## src/rtl/gpu_fbuffer_writer.sv

```systemverilog
// gpu_fbuffer_writer: executes the gwfbuffer microcode op.
// Shades one tile row through a palette and writes one packed framebuffer word.
module gpu_fbuffer_writer #(
    parameter int FB_ADDR_W = 13,
    parameter int FB_DATA_W = 16
) (
    input  logic                 iClock,
    input  logic                 iReset,
    input  logic                 iStart,
    input  logic                 iIsSprite,
    input  logic [7:0]           iHigh,
    input  logic [7:0]           iLow,
    input  logic [7:0]           iSpriteInfo,
    input  logic [7:0]           iBgp,
    input  logic [7:0]           iObp0,
    input  logic [7:0]           iObp1,
    input  logic [FB_ADDR_W-1:0] iFbAddr,
    input  logic [FB_DATA_W-1:0] iFbRData,
    output logic [FB_ADDR_W-1:0] oFbAddr,
    output logic                 oFbRe,
    output logic                 oFbWe,
    output logic [FB_DATA_W-1:0] oFbWData,
    output logic                 oBusy,
    output logic                 oDone
);

    typedef enum logic [2:0] {
        S_IDLE   = 3'd0,
        S_RD     = 3'd1,
        S_RDWAIT = 3'd2,
        S_SHADE  = 3'd3,
        S_WR     = 3'd4,
        S_DONE   = 3'd5
    } state_t;

    state_t                 r_state;
    state_t                 w_next;
    logic [2:0]             r_n;
    logic [7:0]             r_high;
    logic [7:0]             r_low;
    logic [7:0]             r_pal;
    logic [1:0]             r_bgp0;
    logic                   r_prio;
    logic                   r_flip;
    logic                   r_sprite;
    logic [FB_ADDR_W-1:0]   r_addr;
    logic [FB_DATA_W-1:0]   r_word;

    logic [2:0]             w_b;
    logic [1:0]             w_idx;
    logic [1:0]             w_shade;
    logic [3:0]             w_shift;
    logic [1:0]             w_old;
    logic                   w_pix_we;
    logic [FB_DATA_W-1:0]   w_word_next;
    logic                   w_unused_info;

    // Attribute bits that this op does not consume.
    assign w_unused_info = ^{iSpriteInfo[6], iSpriteInfo[3:0]};

    // Source bit, colour index and target bit position of the current pixel.
    always_comb begin
        w_b     = (r_sprite && r_flip) ? r_n : (3'd7 - r_n);
        w_idx   = {r_high[w_b], r_low[w_b]};
        w_shift = {3'd7 - r_n, 1'b0};
        w_old   = r_word[w_shift +: 2];
    end

    // Palette lookup for the current colour index.
    always_comb begin
        w_shade = r_pal[1:0];
        case (w_idx)
            2'd0: w_shade = r_pal[1:0];
            2'd1: w_shade = r_pal[3:2];
            2'd2: w_shade = r_pal[5:4];
            2'd3: w_shade = r_pal[7:6];
            default: w_shade = r_pal[1:0];
        endcase
    end

    // Merge rule: BG always writes; sprites skip idx 0 and honour priority.
    always_comb begin
        w_pix_we    = !r_sprite ||
                      ((w_idx != 2'd0) && (!r_prio || (w_old == r_bgp0)));
        w_word_next = r_word;
        if (w_pix_we)
            w_word_next[w_shift +: 2] = w_shade;
    end

    // State register.
    always_ff @(posedge iClock) begin
        if (iReset)
            r_state <= S_IDLE;
        else
            r_state <= w_next;
    end

    // Next-state logic.
    always_comb begin
        w_next = r_state;
        case (r_state)
            S_IDLE:   if (iStart) w_next = iIsSprite ? S_RD : S_SHADE;
            S_RD:     w_next = S_RDWAIT;
            S_RDWAIT: w_next = S_SHADE;
            S_SHADE:  if (r_n == 3'd7) w_next = S_WR;
            S_WR:     w_next = S_DONE;
            S_DONE:   w_next = S_IDLE;
            default:  w_next = S_IDLE;
        endcase
    end

    // Bus strobes and status decoded from the current state.
    always_comb begin
        oFbAddr  = '0;
        oFbRe    = 1'b0;
        oFbWe    = 1'b0;
        oFbWData = '0;
        oDone    = 1'b0;
        oBusy    = (r_state != S_IDLE);
        case (r_state)
            S_RD: begin
                oFbRe   = 1'b1;
                oFbAddr = r_addr;
            end
            S_WR: begin
                oFbWe    = 1'b1;
                oFbAddr  = r_addr;
                oFbWData = r_word;
            end
            S_DONE:  oDone = 1'b1;
            default: ;
        endcase
    end

    // Operand latch, read-back capture and per-pixel merge.
    always_ff @(posedge iClock) begin
        if (iReset) begin
            r_n      <= '0;
            r_high   <= '0;
            r_low    <= '0;
            r_pal    <= '0;
            r_bgp0   <= '0;
            r_prio   <= 1'b0;
            r_flip   <= 1'b0;
            r_sprite <= 1'b0;
            r_addr   <= '0;
            r_word   <= '0;
        end else begin
            case (r_state)
                S_IDLE: begin
                    if (iStart) begin
                        r_n      <= '0;
                        r_high   <= iHigh;
                        r_low    <= iLow;
                        r_pal    <= !iIsSprite ? iBgp :
                                    (iSpriteInfo[4] ? iObp1 : iObp0);
                        r_bgp0   <= iBgp[1:0];
                        r_prio   <= iSpriteInfo[7];
                        r_flip   <= iSpriteInfo[5];
                        r_sprite <= iIsSprite;
                        r_addr   <= iFbAddr;
                        r_word   <= '0;
                    end
                end
                S_RDWAIT: r_word <= iFbRData;
                S_SHADE: begin
                    r_word <= w_word_next;
                    r_n    <= r_n + 3'd1;
                end
                default: ;
            endcase
        end
    end

endmodule

```

## config.mk

```make
export PLATFORM = ihp-sg13g2
export DESIGN_NAME = gpu_fbuffer_writer
export DESIGN_NICKNAME = d
export VERILOG_FILES = /design/src/rtl/gpu_fbuffer_writer.sv
export SDC_FILE = /design/constraint.sdc
export NUM_CORES = 1
export LEC_CHECK = 0
export BUFFER_PORTS_ARGS = -buffer_cell sg13g2_buf_4
export CAP_MARGIN = 25
export CORE_AREA = 25 25 132 188
export CTS_BUF_LIST = sg13g2_buf_4
export DETAILED_ROUTE_END_ITERATION = 10
export DIE_AREA = 0 0 157 213
export GPL_TIMING_DRIVEN = 0
export PLACE_DENSITY = 0.68
export SYNTH_ARGS = -nofsm -noshare
export SYNTH_HDL_FRONTEND = slang
export SYNTH_SLANG_ARGS = --single-unit
```

## constraint.sdc

```tcl
create_clock -name iClock -period 2.29 [get_ports iClock]
set_input_delay 0.229 -clock iClock [delete_from_list [all_inputs] [get_ports iClock]]
set_output_delay 0.229 -clock iClock [all_outputs]
set_load 0.005 [all_outputs]
```

Word-level counts from Yosys, hierarchy flattened
Index checks and enable logic that the tools add are counted.
- register bits after elaboration: 64
- bits in latches: 0
- RAM bits: 0
- ROM bits: 0
- input bits: 81
- output and inout bits: 33
- word-level logic and storage cells: 71
- memories kept: 0
- $add $sub $neg: 3
- multiply operators: 0
- div/mod/pow operators: 0
- order comparisons: 1
- equal/unequal tests: 13
- shift operators: 3
- multiplexer cells: 23
- bitwise logic cells: 0
- reduce and logical (&&, ||, !) cells: 17
- operator list (operator ; number):
    $mux W16 ; 3
    $pmux W16 S3 ; 1
    $bwmux W16 ; 1
    $mux W8 ; 2
    $shift A2 B6 Y16 const A ; 1
    $shiftx A16 B5 Y2 ; 1
    $shiftx A2 B6 Y16 ; 1
    $pmux W3 S5 ; 1
    $mux W13 ; 1
    $mux W3 ; 4
    $eq A3 B3 Y1 const B ; 3
    $pmux W2 S4 ; 1
    $bmux W1 S3 ; 2
    $eq A3 B2 Y1 const B ; 2
    $ne A2 B2 Y1 const B ; 3
    $neg A4 Y6 ; 1
    $pmux W3 S2 ; 1
    $reduce_and A2 Y1 ; 3
    $reduce_bool A3 Y1 ; 2
    $mux W1 ; 5
    $eq A2 B2 Y1 const B ; 2
    $lt A3 B4 Y1 const B ; 1
    $reduce_bool A2 Y1 ; 2
    $add A3 B1 Y3 const B ; 1
    other kinds (12) ; 15

Depth between registers and ports, before layout
Gate-level depths: netlist (run 1).
- word-level depth: 10
- depth in mapped cells: 12
- gate-level depth less buffers: 8

Least setup slack after synthesis (run 1)
No wires, ideal clock.
- path kind: register to register
- start: register r_n[0]
- end: register r_word[9]
- setup time: 119 ps
- data arrival time: 1419 ps
- required time: 2171 ps
- slack: 752 ps
- stages on the path, launching flop included: 12
- buffers on the path: 4
- period minus slack after synthesis: 1538 ps
- path through: dfrbpq_1 > buf_8 > buf_2 > mux4_1 > mux2_1 > xor2_1 > a21o_1 > a221oi_1 > buf_4 > buf_8 > nand4_1 > nor2b_1
- longest elaborated chain between the ends: 10
- elaborated cells on any way between the ends: 25
- classes of those cells: 2 x add/sub; 5 x eq/ne; 3 x shift; 9 x mux; 6 x reduce/logical
- RTL lines (item ; RTL line ; text):
    start, declared ; 38 ; logic [2:0] r_n;
    start signal, assigned ; 168 ; r_n <= r_n + 3'd1;
    $sub A3 B3 Y3 ; 63, 65 ;
    $mux W3 ; 63 ; w_b = (r_sprite && r_flip) ? r_n : (3'd7 - r_n);
    $bmux W1 S3 ; 64 ; w_idx = {r_high[w_b], r_low[w_b]};
    $mux W1 (not written as such) ; 64 ;
    $eq A2 B2 Y1, or another cell as far along ; 72 ; case (w_idx)
    $pmux W2 S4 ; 72 ;
    $shiftx A2 B6 Y16 ; 87 ; w_word_next[w_shift +: 2] = w_shade;
    $bwmux W16 ; 87 ;
    $mux W16 ; 86 ; if (w_pix_we)
    $pmux W16 S3 ; 149 ; case (r_state)
    end signal, assigned ; 165 ; S_RDWAIT: r_word <= iFbRData;
    end signal, assigned ; 167 ; r_word <= w_word_next;
    end, declared ; 47 ; logic [FB_DATA_W-1:0] r_word;
Several ways; a longest one is shown, not always the timed one. The select of a mux whose other input is x is not followed.
A chain may end at the register's enable or synchronous reset.

Final worst setup path (run 1)
- start: register r_n[0]
- end: register r_word[0]
Same word-level chain as after synthesis.

==> flow_summary.json, run 1 <==
{
  "slowest_delay_ns": 0.30,
  "clockRootBuffer": "buf_4",
  "synth_cell_type_count": 33,
  "die_w_microns": 157,
  "nFillCells": 975,
  "core_sq_um": 16900,
  "yosysSeqAreaShare": 0.415,
  "drt-pass1-iter-count": 4,
  "clkSinkCount": 64,
  "clk_pin_slew_ns": 0.04,
  "area.growth.synth_to_final_pct": 33.3,
  "dr.first_iter.drc_count": 342,
  "mostFrequentLayoutCells": "buf_4, nand2_1, buf_1",
  "grt-ovfl-total": 0,
  "final_util": 0.595,
  "grt_antenna_before_repair": 0,
  "cts_buffers": 17,
  "nNetsFinal": 839,
  "post-place-cells": 733,
  "finalHoldViolCount": 0,
  "taps": 0,
  "violations": "max-fanout violations",
  "whs_path_depth": 3,
  "start_util": 0.446,
  "skew_ns": 0.00778,
  "vias": 4440,
  "criticalPathCategory": "register to register",
  "grtUsageTotal": 0.0844,
  "cp_num_buf_inv": 6,
  "num_antenna_cells": 0,
  "vdd_drop_max_mv": 4.77,
  "port_buffers": 105,
  "hold_ws_ns": 0.108,
  "grt_first_pass_wirelength_microns": 30600,
  "clockBufferDepth": 2,
  "r2r_setup_slack_ns": 0.19,
  "cp-start-kind": "register",
  "pin_count": 114,
  "synth_seq_cells": 64,
  "htree_levels": 4,
  "synth_area_sq_um": 7550,
  "finalCriticalPeriod_ns": 2.10,
  "fin_area_sq_um": 10100,
  "cp.arrival_ns": 2.26,
  "cp-end-kind": "register",
  "finalMaxSlewViolations": 0,
  "r2r-start": "r_n[0]",
  "drv_fanout": 1,
  "final_common_cell": "buf_4",
  "drt-total-wl_microns": 20200,
  "max-cap-violations": 0,
  "ys_warn_count": 1,
  "grt_pass1_vias": 4383,
  "avgSynthCellArea_sq_um": 14.2,
  "synth_cells": 532,
  "hold_path_startpoint": "iLow[0]",
  "fmax_ghz": 0.475,
  "fin_cells": 756,
  "p_leak_nw": 481,
  "hpwl_microns": 16900,
  "ctsHoldBuffers": 0,
  "worst_slew_pin_slew_ns": 0.300,
  "die_h_microns": 213,
  "die-area_sq_um": 33400,
  "ant_nets": 0,
  "avgRoutedWirePerCell_microns": 26.7,
  "path_depth": 13,
  "grt_max_degree": 17,
  "max-slew-margin-rel": 0.880,
  "required_ns": 2.45,
  "crit_slowest_cell": "mux4_1",
  "hold_path_end": "r_low[0]",
  "placed_area_sq_um": 9770,
  "yosysTopAreaCellShare": 0.415,
  "finalCritPeriodShare": 0.919,
  "powerDensity_nw_per_um2": 286,
  "cp_max_fo": 8,
  "status": "finished with violations",
  "cts_tree": "built",
  "drc": 0,
  "viasPerCell": 5.87,
  "synth_area_leaders": "dfrbpq_1, nand2_1, a21oi_1",
  "reg2reg_to": "r_word[0]",
  "drive_gt1_frac": 0.206,
  "globalplace.congestion": 0.556,
  "setup_viol": 0,
  "rows": 42,
  "synth_area_leader_cell": "dfrbpq_1",
  "crit_chain": "buf_8 -> buf_2 -> buf_1 -> mux4_1 -> mux2_1 -> xor2_1 -> a21o_1 -> a221oi_1 -> buf_4 -> buf_8 -> buf_1 -> o21ai_1 -> a21oi_1",
  "rr_worst_depth": 13,
  "worstSkewPairLatency_ns": 0.29,
  "min_path_type": "input pin to register",
  "crit_family": "buffers and inverters"
}
-- cells by family (layout without fill, tap and decap cells) --
family,Yosys count,in the layout,share of synthesized area
and+or+nand+nor,241,241,0.264
AOI/OAI and AO/OA,149,149,0.199
DFF,64,64,0.415
buffers and inverters,62,223,0.0800
muxes,11,11,0.0327
xor gates and xnor gates,4,4,0.00769
other,1,64,0.000961
-- flip-flops by register name, summed over array words and instances, names as in the netlist --
| name | flops |
|---|---|
| r_low | 8 |
| r_n | 3 |
| r_word | 16 |
| r_pal | 8 |
| r_state | 3 |
| r_flip | 1 |
| r_sprite | 1 |
| r_high | 8 |
| r_prio | 1 |
| r_bgp0 | 2 |
| r_addr | 13 |
-- worst max-delay path by stage --
stage | to | from
5_1_grt | r_word[0] | r_n[2]
3_3_place_gp | r_word[11] | r_n[0]
3_5_place_dp | r_word[0] | r_n[2]
4_1_cts | oFbAddr[6] | r_state[0]
2_1_floorplan | r_word[9] | r_n[0]
6_report | r_word[0] | r_n[0]
-- synthesized netlist by cell type, drive strengths merged --
| library cell | instances |
|---|---|
| mux2 | 9 |
| a21oi | 71 |
| nor3 | 4 |
| and3 | 6 |
| a221oi | 4 |
| xnor2 | 1 |
| mux4 | 2 |
| inv | 12 |
| nor2 | 43 |
| dfrbpq | 64 |
| a22oi | 36 |
| dlygate4sd2 | 1 |
| buf | 49 |
| nor2b | 6 |
| nand3 | 15 |
| nand2 | 95 |
| and2 | 47 |
| tiehi | 1 |
| and4 | 1 |
| xor2 | 3 |
| a21o | 8 |
| nand2b | 11 |
| or2 | 1 |
| o21ai | 30 |
| nand4 | 12 |
-- repair_timing --
action	4_1_cts	5_1_grt
resized for setup	0	2
endpoints found under the hold margin	0	0
setup endpoints to repair	0	21
setup buffers	0	6
-- worst register-to-register path: stages (launching register included) --
cell and delay, ns:
dfrbpq_1 0.19, buf_8 0.08, buf_2 0.08, buf_1 0.21, mux4_1 0.30, mux2_1 0.15
xor2_1 0.10, a21o_1 0.12, a221oi_1 0.10, buf_4 0.17, buf_8 0.09, buf_1 0.19
o21ai_1 0.11, a21oi_1 0.08
-- layout make-up --
type,instances,area (sq um),share of cell area
inverters,12,65.3,0.00649
flip-flops and latches,64,3140,0.311
clock buffers,17,247,0.0245
tie cells,64,464,0.0461
multi-input cells,405,3810,0.378
plain buffers,50,539,0.0535
repair buffers,144,1810,0.180
-- report_power, final --
| part | internal, W | total, W | switching, W |
|---|---|---|---|
| clock | 0.000269 | 0.000524 | 0.000255 |
| sequential | 0.00167 | 0.00173 | 0.0000583 |
| combinational | 0.000296 | 0.000633 | 0.000337 |
-- per-layer routing --
| layer | vias up | part of all wire | wire, microns | GRT usage |
|---|---|---|---|---|
| Metal2 | 2014 | 0.54 | 10900 | 0.229 |
| Metal1 | 2263 | - | - | - |
| Metal3 | 161 | 0.40 | 8010 | 0.116 |
| Metal5 | - | 0.00035 | 7 | 0 |
| Metal4 | 2 | 0.062 | 1250 | 0.00517 |
-- stage by stage --
| stage | worst slack [ns] | total power (W) | TNS (ns) |
|---|---|---|---|
| 6_report | 0.185 | 0.00288 | 0 |
| 5_1_grt | -0.0105 | 0.00302 | -0.0105 |
| 3_3_place_gp | 0.551 | 0.00232 | 0 |
| 4_1_cts | 0.0988 | 0.00289 | 0 |
| 3_5_place_dp | 0.143 | 0.00237 | 0 |
| 2_1_floorplan | 0.752 | 0.00211 | 0 |
Power figures use the tool's default switching activity.
==> run 2: changes to the inputs <==
Settings changed: ABC_AREA set to 1, CELL_PAD_IN_SITES_DETAIL_PLACEMENT set to 1, CELL_PAD_IN_SITES_GLOBAL_PLACEMENT set to 2, CORE_AREA 25 25 132 188 to 25 25 143 205, DIE_AREA 0 0 157 213 to 0 0 168 230, PLACE_DENSITY 0.68 to 0.88.
==> run 2 against run 1 <==
Compared with the run above:
- register-to-register slack better by 0.05 ns
- non-clock buffer count shrank 33
- first-iteration DRC count shrank 55%
- synthesized area down 2.2%
- cell count rose by 2.0%
- die area increased by 16%
- synthesized cell count grew 5.3%
- sequential power is 3% higher
- the flow still finishes with violations (max-fanout violations)
- clock-buffer cell count stayed put
- design area is 2.6% lower
==> flow_summary.json, run 2 <==
{
  "required_ns": 2.46,
  "vdd_drop_max_mv": 4.38,
  "synth_seq_cells": 64,
  "nNetsFinal": 854,
  "finalCritPeriodShare": 0.896,
  "core_sq_um": 20800,
  "worstSkewPairLatency_ns": 0.29,
  "fin_area_sq_um": 9810,
  "num_antenna_cells": 0,
  "grt-ovfl-total": 0,
  "finalMaxSlewViolations": 0,
  "fmax_ghz": 0.488,
  "synth_common_cells": "nand2_1, inv_1, a21oi_1",
  "clk_pin_slew_ns": 0.04,
  "ys_warn_count": 1,
  "dr.first_iter.drc_count": 155,
  "placed_area_sq_um": 9560,
  "cts_setup_buffers": 0,
  "status": "finished with violations",
  "clockBufferDepth": 2,
  "synth_area_leader_cell": "dfrbpq_1",
  "avgSynthCellArea_sq_um": 13.2,
  "cts-resized-gates": 0,
  "start_util": 0.355,
  "ctsHoldBuffers": 0,
  "dr_wl_metal3_microns": 7940,
  "power.total_w": 0.00311,
  "routedLengthmetal2_microns": 12400,
  "rsz0062_at_grt": "false",
  "skew_ns": 0.00610,
  "tns_ns": 0,
  "grtUsageTotal": 0.0746,
  "p_leak_nw": 668,
  "grt_first_pass_wirelength_microns": 31900,
  "synth_most_common_cell": "nand2_1",
  "drive_gt1_frac": 0.245,
  "yosysTopAreaCellShare": 0.424,
  "grt_max_degree": 17,
  "viasPerCell": 5.34,
  "clockRootBuffer": "buf_4",
  "port_buffers": 106,
  "nFillCells": 1545,
  "ys.flop_type": "dfrbpq_1",
  "finalHoldViolCount": 0,
  "synth_cells": 560,
  "grt_pass1_vias": 4425,
  "pin_count": 114,
  "grt_antenna_before_repair": 0,
  "crit_start": "r_n[2]",
  "synth_area_sq_um": 7390,
  "drt-total-wl_microns": 20700,
  "drv_fanout": 1,
  "avgRoutedWirePerCell_microns": 26.8,
  "clkSinkCount": 64,
  "min_path_type": "input pin to register",
  "die_w_microns": 168,
  "mostFrequentLayoutCells": "buf_4, nand2_1, inv_1",
  "max-cap-violations": 0,
  "cp_max_fo": 8,
  "whs_path_depth": 3,
  "worst_slew_pin_slew_ns": 0.274,
  "cp-end-kind": "register",
  "htree_levels": 4,
  "die_h_microns": 230,
  "cts_buffers": 17,
  "rr_worst_depth": 19,
  "violations": "max-fanout violations",
  "ant_nets": 0,
  "max-slew-margin-rel": 0.891,
  "largest_reg_flops": 16,
  "synth_area_leaders": "dfrbpq_1, nand2_1, a21oi_1",
  "cts_tree": "built",
  "hpwl_microns": 17600,
  "drc": 0,
  "setup_viol": 0,
  "vias": 4117,
  "yosysSeqAreaShare": 0.424,
  "synth_cell_type_count": 27,
  "powerDensity_nw_per_um2": 317,
  "criticalPathCategory": "register to register",
  "cp-start-kind": "register",
  "reg2reg_to": "r_word[12]",
  "drt-pass1-iter-count": 4,
  "final_common_cell": "buf_4",
  "crit_path_end": "r_word[12]",
  "globalplace.congestion": 0.544,
  "r2r_setup_slack_ns": 0.24,
  "rows": 47,
  "die-area_sq_um": 38600,
  "taps": 0,
  "regMostFlops": "r_word",
  "r2r-start": "r_n[2]",
  "top_regs": "r_word (16), r_addr (13)",
  "cp.arrival_ns": 2.22,
  "dr_wl_metal4_microns": 391,
  "finalCriticalPeriod_ns": 2.05,
  "area.growth.synth_to_final_pct": 32.8
}
run 2: cell types whose count changed after synthesis, sizes merged, moves of 19 or more:
cell / delta
a22oi: -29
buf: -19
and2: -46
inv: +66
o21ai: +32
nand2: +23
run 2: worst min-delay path by stage:
| stage | startpoint | slack [ns] | end |
|---|---|---|---|
| after floorplan | r_addr[11] | 0.27 | r_addr[11] |
| after global placement | r_addr[5] | 0.28 | r_addr[5] |
| after detailed placement | r_high[0] | 0.29 | r_high[0] |
| after CTS | iSpriteInfo[5] | 0.10 | r_flip |
| after global routing | iBgp[1] | 0.09 | r_bgp0[1] |
| final | iSpriteInfo[5] | 0.12 | r_flip |
run 2: cell type report:
type                    count  area (sq um)  area share
plain buffers              30           334      0.0340
clock buffers              17           247      0.0252
inverters                  78           439      0.0448
multi-input cells         387          3470       0.354
flip-flops and latches     64          3140       0.320
tie cells                  64           464      0.0473
repair buffers            131          1720       0.175
run 2: per-stage QoR:
stage,instances,setup slack [ns],hold slack [ns],utilization
after floorplan,623,0.870,0.269,-
after global placement,729,0.666,0.279,0.451
after detailed placement,754,0.222,0.286,0.460
after CTS,771,0.207,0.101,0.471
after global routing,771,0.0752,0.0929,0.471
final,771,0.239,0.121,0.471
run 2: metal layers:
layer   vias to the layer above  part of all wire  GRT usage
Metal5                        -                 0          0
Metal4                        0             0.019          0
Metal3                       52              0.38      0.101
Metal2                     1851              0.60      0.211
Metal1                     2214                 -          -
run 2: kinds of logic after synthesis:
kind of cell    after synthesis  synth area share
simple gates                224             0.250
compound gates              159             0.212
buf+inv                     108             0.105
flops                        64             0.424
xor+xnor                      4           0.00786
other cells                   1          0.000983
run 2: critical path, cell delays in order (launching register included):
cell      delay, ns
dfrbpq_1       0.21
buf_16         0.09
nand3_1        0.11
buf_8          0.10
buf_1          0.14
nand2_2        0.12
nand2_1        0.08
nand3_1        0.06
nand3_1        0.12
nand2_2        0.09
nand2_2        0.09
nand2_2        0.05
nand2_1        0.06
nand2_2        0.04
buf_8          0.09
buf_8          0.08
buf_1          0.23
nand2_2        0.09
nand2_2        0.04
a21oi_2        0.03
run 2: report_power, final:
group / switching [W] / internal (W) / total (W)
Sequential: 0.0000540 / 0.00173 / 0.00179
Combinational: 0.000468 / 0.000315 / 0.000784
Clock: 0.000271 / 0.000269 / 0.000541
==> run 3: changes to the inputs <==
Settings changed: PLACE_DENSITY 0.88 to unset, PLACE_DENSITY_LB_ADDON set to 0.1.
==> run 3 against run 2 <==
Compared with the run above:
- the flow still finishes with violations (max-fanout violations)
- largest power group unchanged
- first-iteration DRC count shrank 1.3%
- non-clock buffer count did not move
- critical path depth rose by 1
- wire length increased by 0.70%
- critical endpoint is now r_word[9]
- clock skew increased by 0.0018 ns
- total power up 0.11%
- register-to-register slack got worse by 0.02 ns
- fmax shrank 1.2%
- largest cell class unchanged
==> flow_summary.json, run 3 (synthesis gave the netlist of run 2 again) <==
{
  "htree_levels": 4,
  "drc": 0,
  "pre_cts_slack_ns": -0.0528,
  "vdd_drop_max_mv": 9.07,
  "grt_antenna_before_repair": 0,
  "grt-ovfl-total": 0,
  "core_sq_um": 20800,
  "start_util": 0.355,
  "max-cap-violations": 0,
  "ant_nets": 0,
  "clockRootBuffer": "buf_4",
  "top_regs": "r_word (16), r_addr (13)",
  "taps": 0,
  "num_antenna_cells": 0,
  "rsz0062_at_grt": "false",
  "violations": "max-fanout violations",
  "die_h_microns": 230,
  "grt_max_degree": 17,
  "status": "finished with violations",
  "cp-start-kind": "register",
  "vias": 4146,
  "r2r-start": "r_n[2]",
  "powerDensity_nw_per_um2": 317,
  "crit_start": "r_n[2]",
  "cts_setup_buffers": 0,
  "drv_fanout": 1,
  "fin_cells": 771,
  "port_buffers": 106,
  "tns_ns": 0,
  "drt-total-wl_microns": 20800,
  "grtUsageTotal": 0.0755,
  "fmax_ghz": 0.482,
  "rows": 47,
  "nFillCells": 1559,
  "area.growth.synth_to_final_pct": 32.9,
  "cp_max_fo": 8,
  "cts_tree": "built",
  "grt_pass1_vias": 4494,
  "worst_slew_pin_slew_ns": 0.274,
  "grt_first_pass_wirelength_microns": 31800,
  "finalCriticalPeriod_ns": 2.08,
  "min_path_type": "input pin to register",
  "drt-pass1-iter-count": 4,
  "pin_count": 114,
  "die_w_microns": 168,
  "finalCritPeriodShare": 0.906,
  "cp.arrival_ns": 2.25,
  "dr.first_iter.drc_count": 153,
  "regMostFlops": "r_word",
  "criticalPathCategory": "register to register",
  "routedLengthmetal2_microns": 12100,
  "clk_pin_slew_ns": 0.04,
  "hold_path_startpoint": "iSpriteInfo[5]",
  "worstSkewPairLatency_ns": 0.29,
  "topRoutingLayerUsed": "Metal4",
  "cp-end-kind": "register",
  "required_ns": 2.46,
  "die-area_sq_um": 38600,
  "clockBufferDepth": 2,
  "final_common_cell": "buf_4",
  "avgRoutedWirePerCell_microns": 27.0,
  "clkSinkCount": 64,
  "max-slew-margin-rel": 0.891,
  "worst_slack_ns": 0.215,
  "hpwl_microns": 17700,
  "drive_gt1_frac": 0.252,
  "finalMaxSlewViolations": 0,
  "globalplace.congestion": 0.565,
  "ctsHoldBuffers": 0,
  "largest_reg_flops": 16,
  "dr_wl_metal3_microns": 8350,
  "nNetsFinal": 854,
  "setup_viol": 0,
  "post-place-cells": 754,
  "p_leak_nw": 664,
  "dr_wl_metal4_microns": 431,
  "cts_buffers": 17,
  "hold_ws_ns": 0.110,
  "mostFrequentLayoutCells": "buf_4, nand2_1, inv_1",
  "power.total_w": 0.00311,
  "finalHoldViolCount": 0,
  "skew_ns": 0.00785,
  "viasPerCell": 5.38
}
-- run 3: changes by cell type in the layout (fill, tap and decap cells not counted) --
cell   delta
buf_1     -5
buf_2     +5
-- run 3: final timing paths --
check	endpoint	cells after the start	slack (ns)
worst max-delay path	r_word[9]	20	0.21
worst min-delay path	r_flip	3	0.11
worst min register to register	r_addr[1]	2	0.29
worst max register to register	r_word[9]	20	0.21
-- run 3: area by class of cell --
type,instances,area [sq um],area share
Inverter,78,439,0.0447
Timing Repair Buffer,131,1730,0.176
Buffer,30,334,0.0340
Tie cell,64,464,0.0473
Clock buffer,17,247,0.0251
Sequential cell,64,3140,0.319
Multi-Input combinational cell,387,3470,0.353
-- run 3: worst max-delay path: stages, from the launching register on --
cell and delay, ns:
dfrbpq_1 0.22, buf_16 0.09, buf_2 0.13, nand3_1 0.14
buf_8 0.11, buf_2 0.12, nand2_2 0.10, nand2_1 0.06
nand3_1 0.06, nand3_1 0.12, nand2_2 0.08, nand2_2 0.09
nand2_2 0.05, nand2_1 0.06, nand2_2 0.05, buf_8 0.09
buf_8 0.08, buf_2 0.17, nand2_2 0.08, nand2_2 0.04
a21oi_2 0.03
-- run 3: through the flow --
step	instance area [sq um]	utilization
after floorplan	7840	-
after detailed placement	9560	0.460
after global routing	9820	0.472
after CTS	9810	0.472
final	9820	0.472
after global placement	9380	0.451
-- run 3: power breakdown --
group          internal (W)  total [W]  switching, W
combinational      0.000316   0.000784      0.000468
sequential          0.00173    0.00178     0.0000527
clock              0.000269   0.000545      0.000275
total               0.00232    0.00311      0.000796
-- run 3: timing repair --
action	CTS	global route
resized for setup	2	3
pin swaps	0	1
setup endpoints to repair	9	9
-- run 3: metal layers --
metal,up-vias,GRT usage
Metal3,39,0.106
Metal4,0,0.00130
Metal2,1894,0.207
Metal5,-,0
Metal1,2213,-
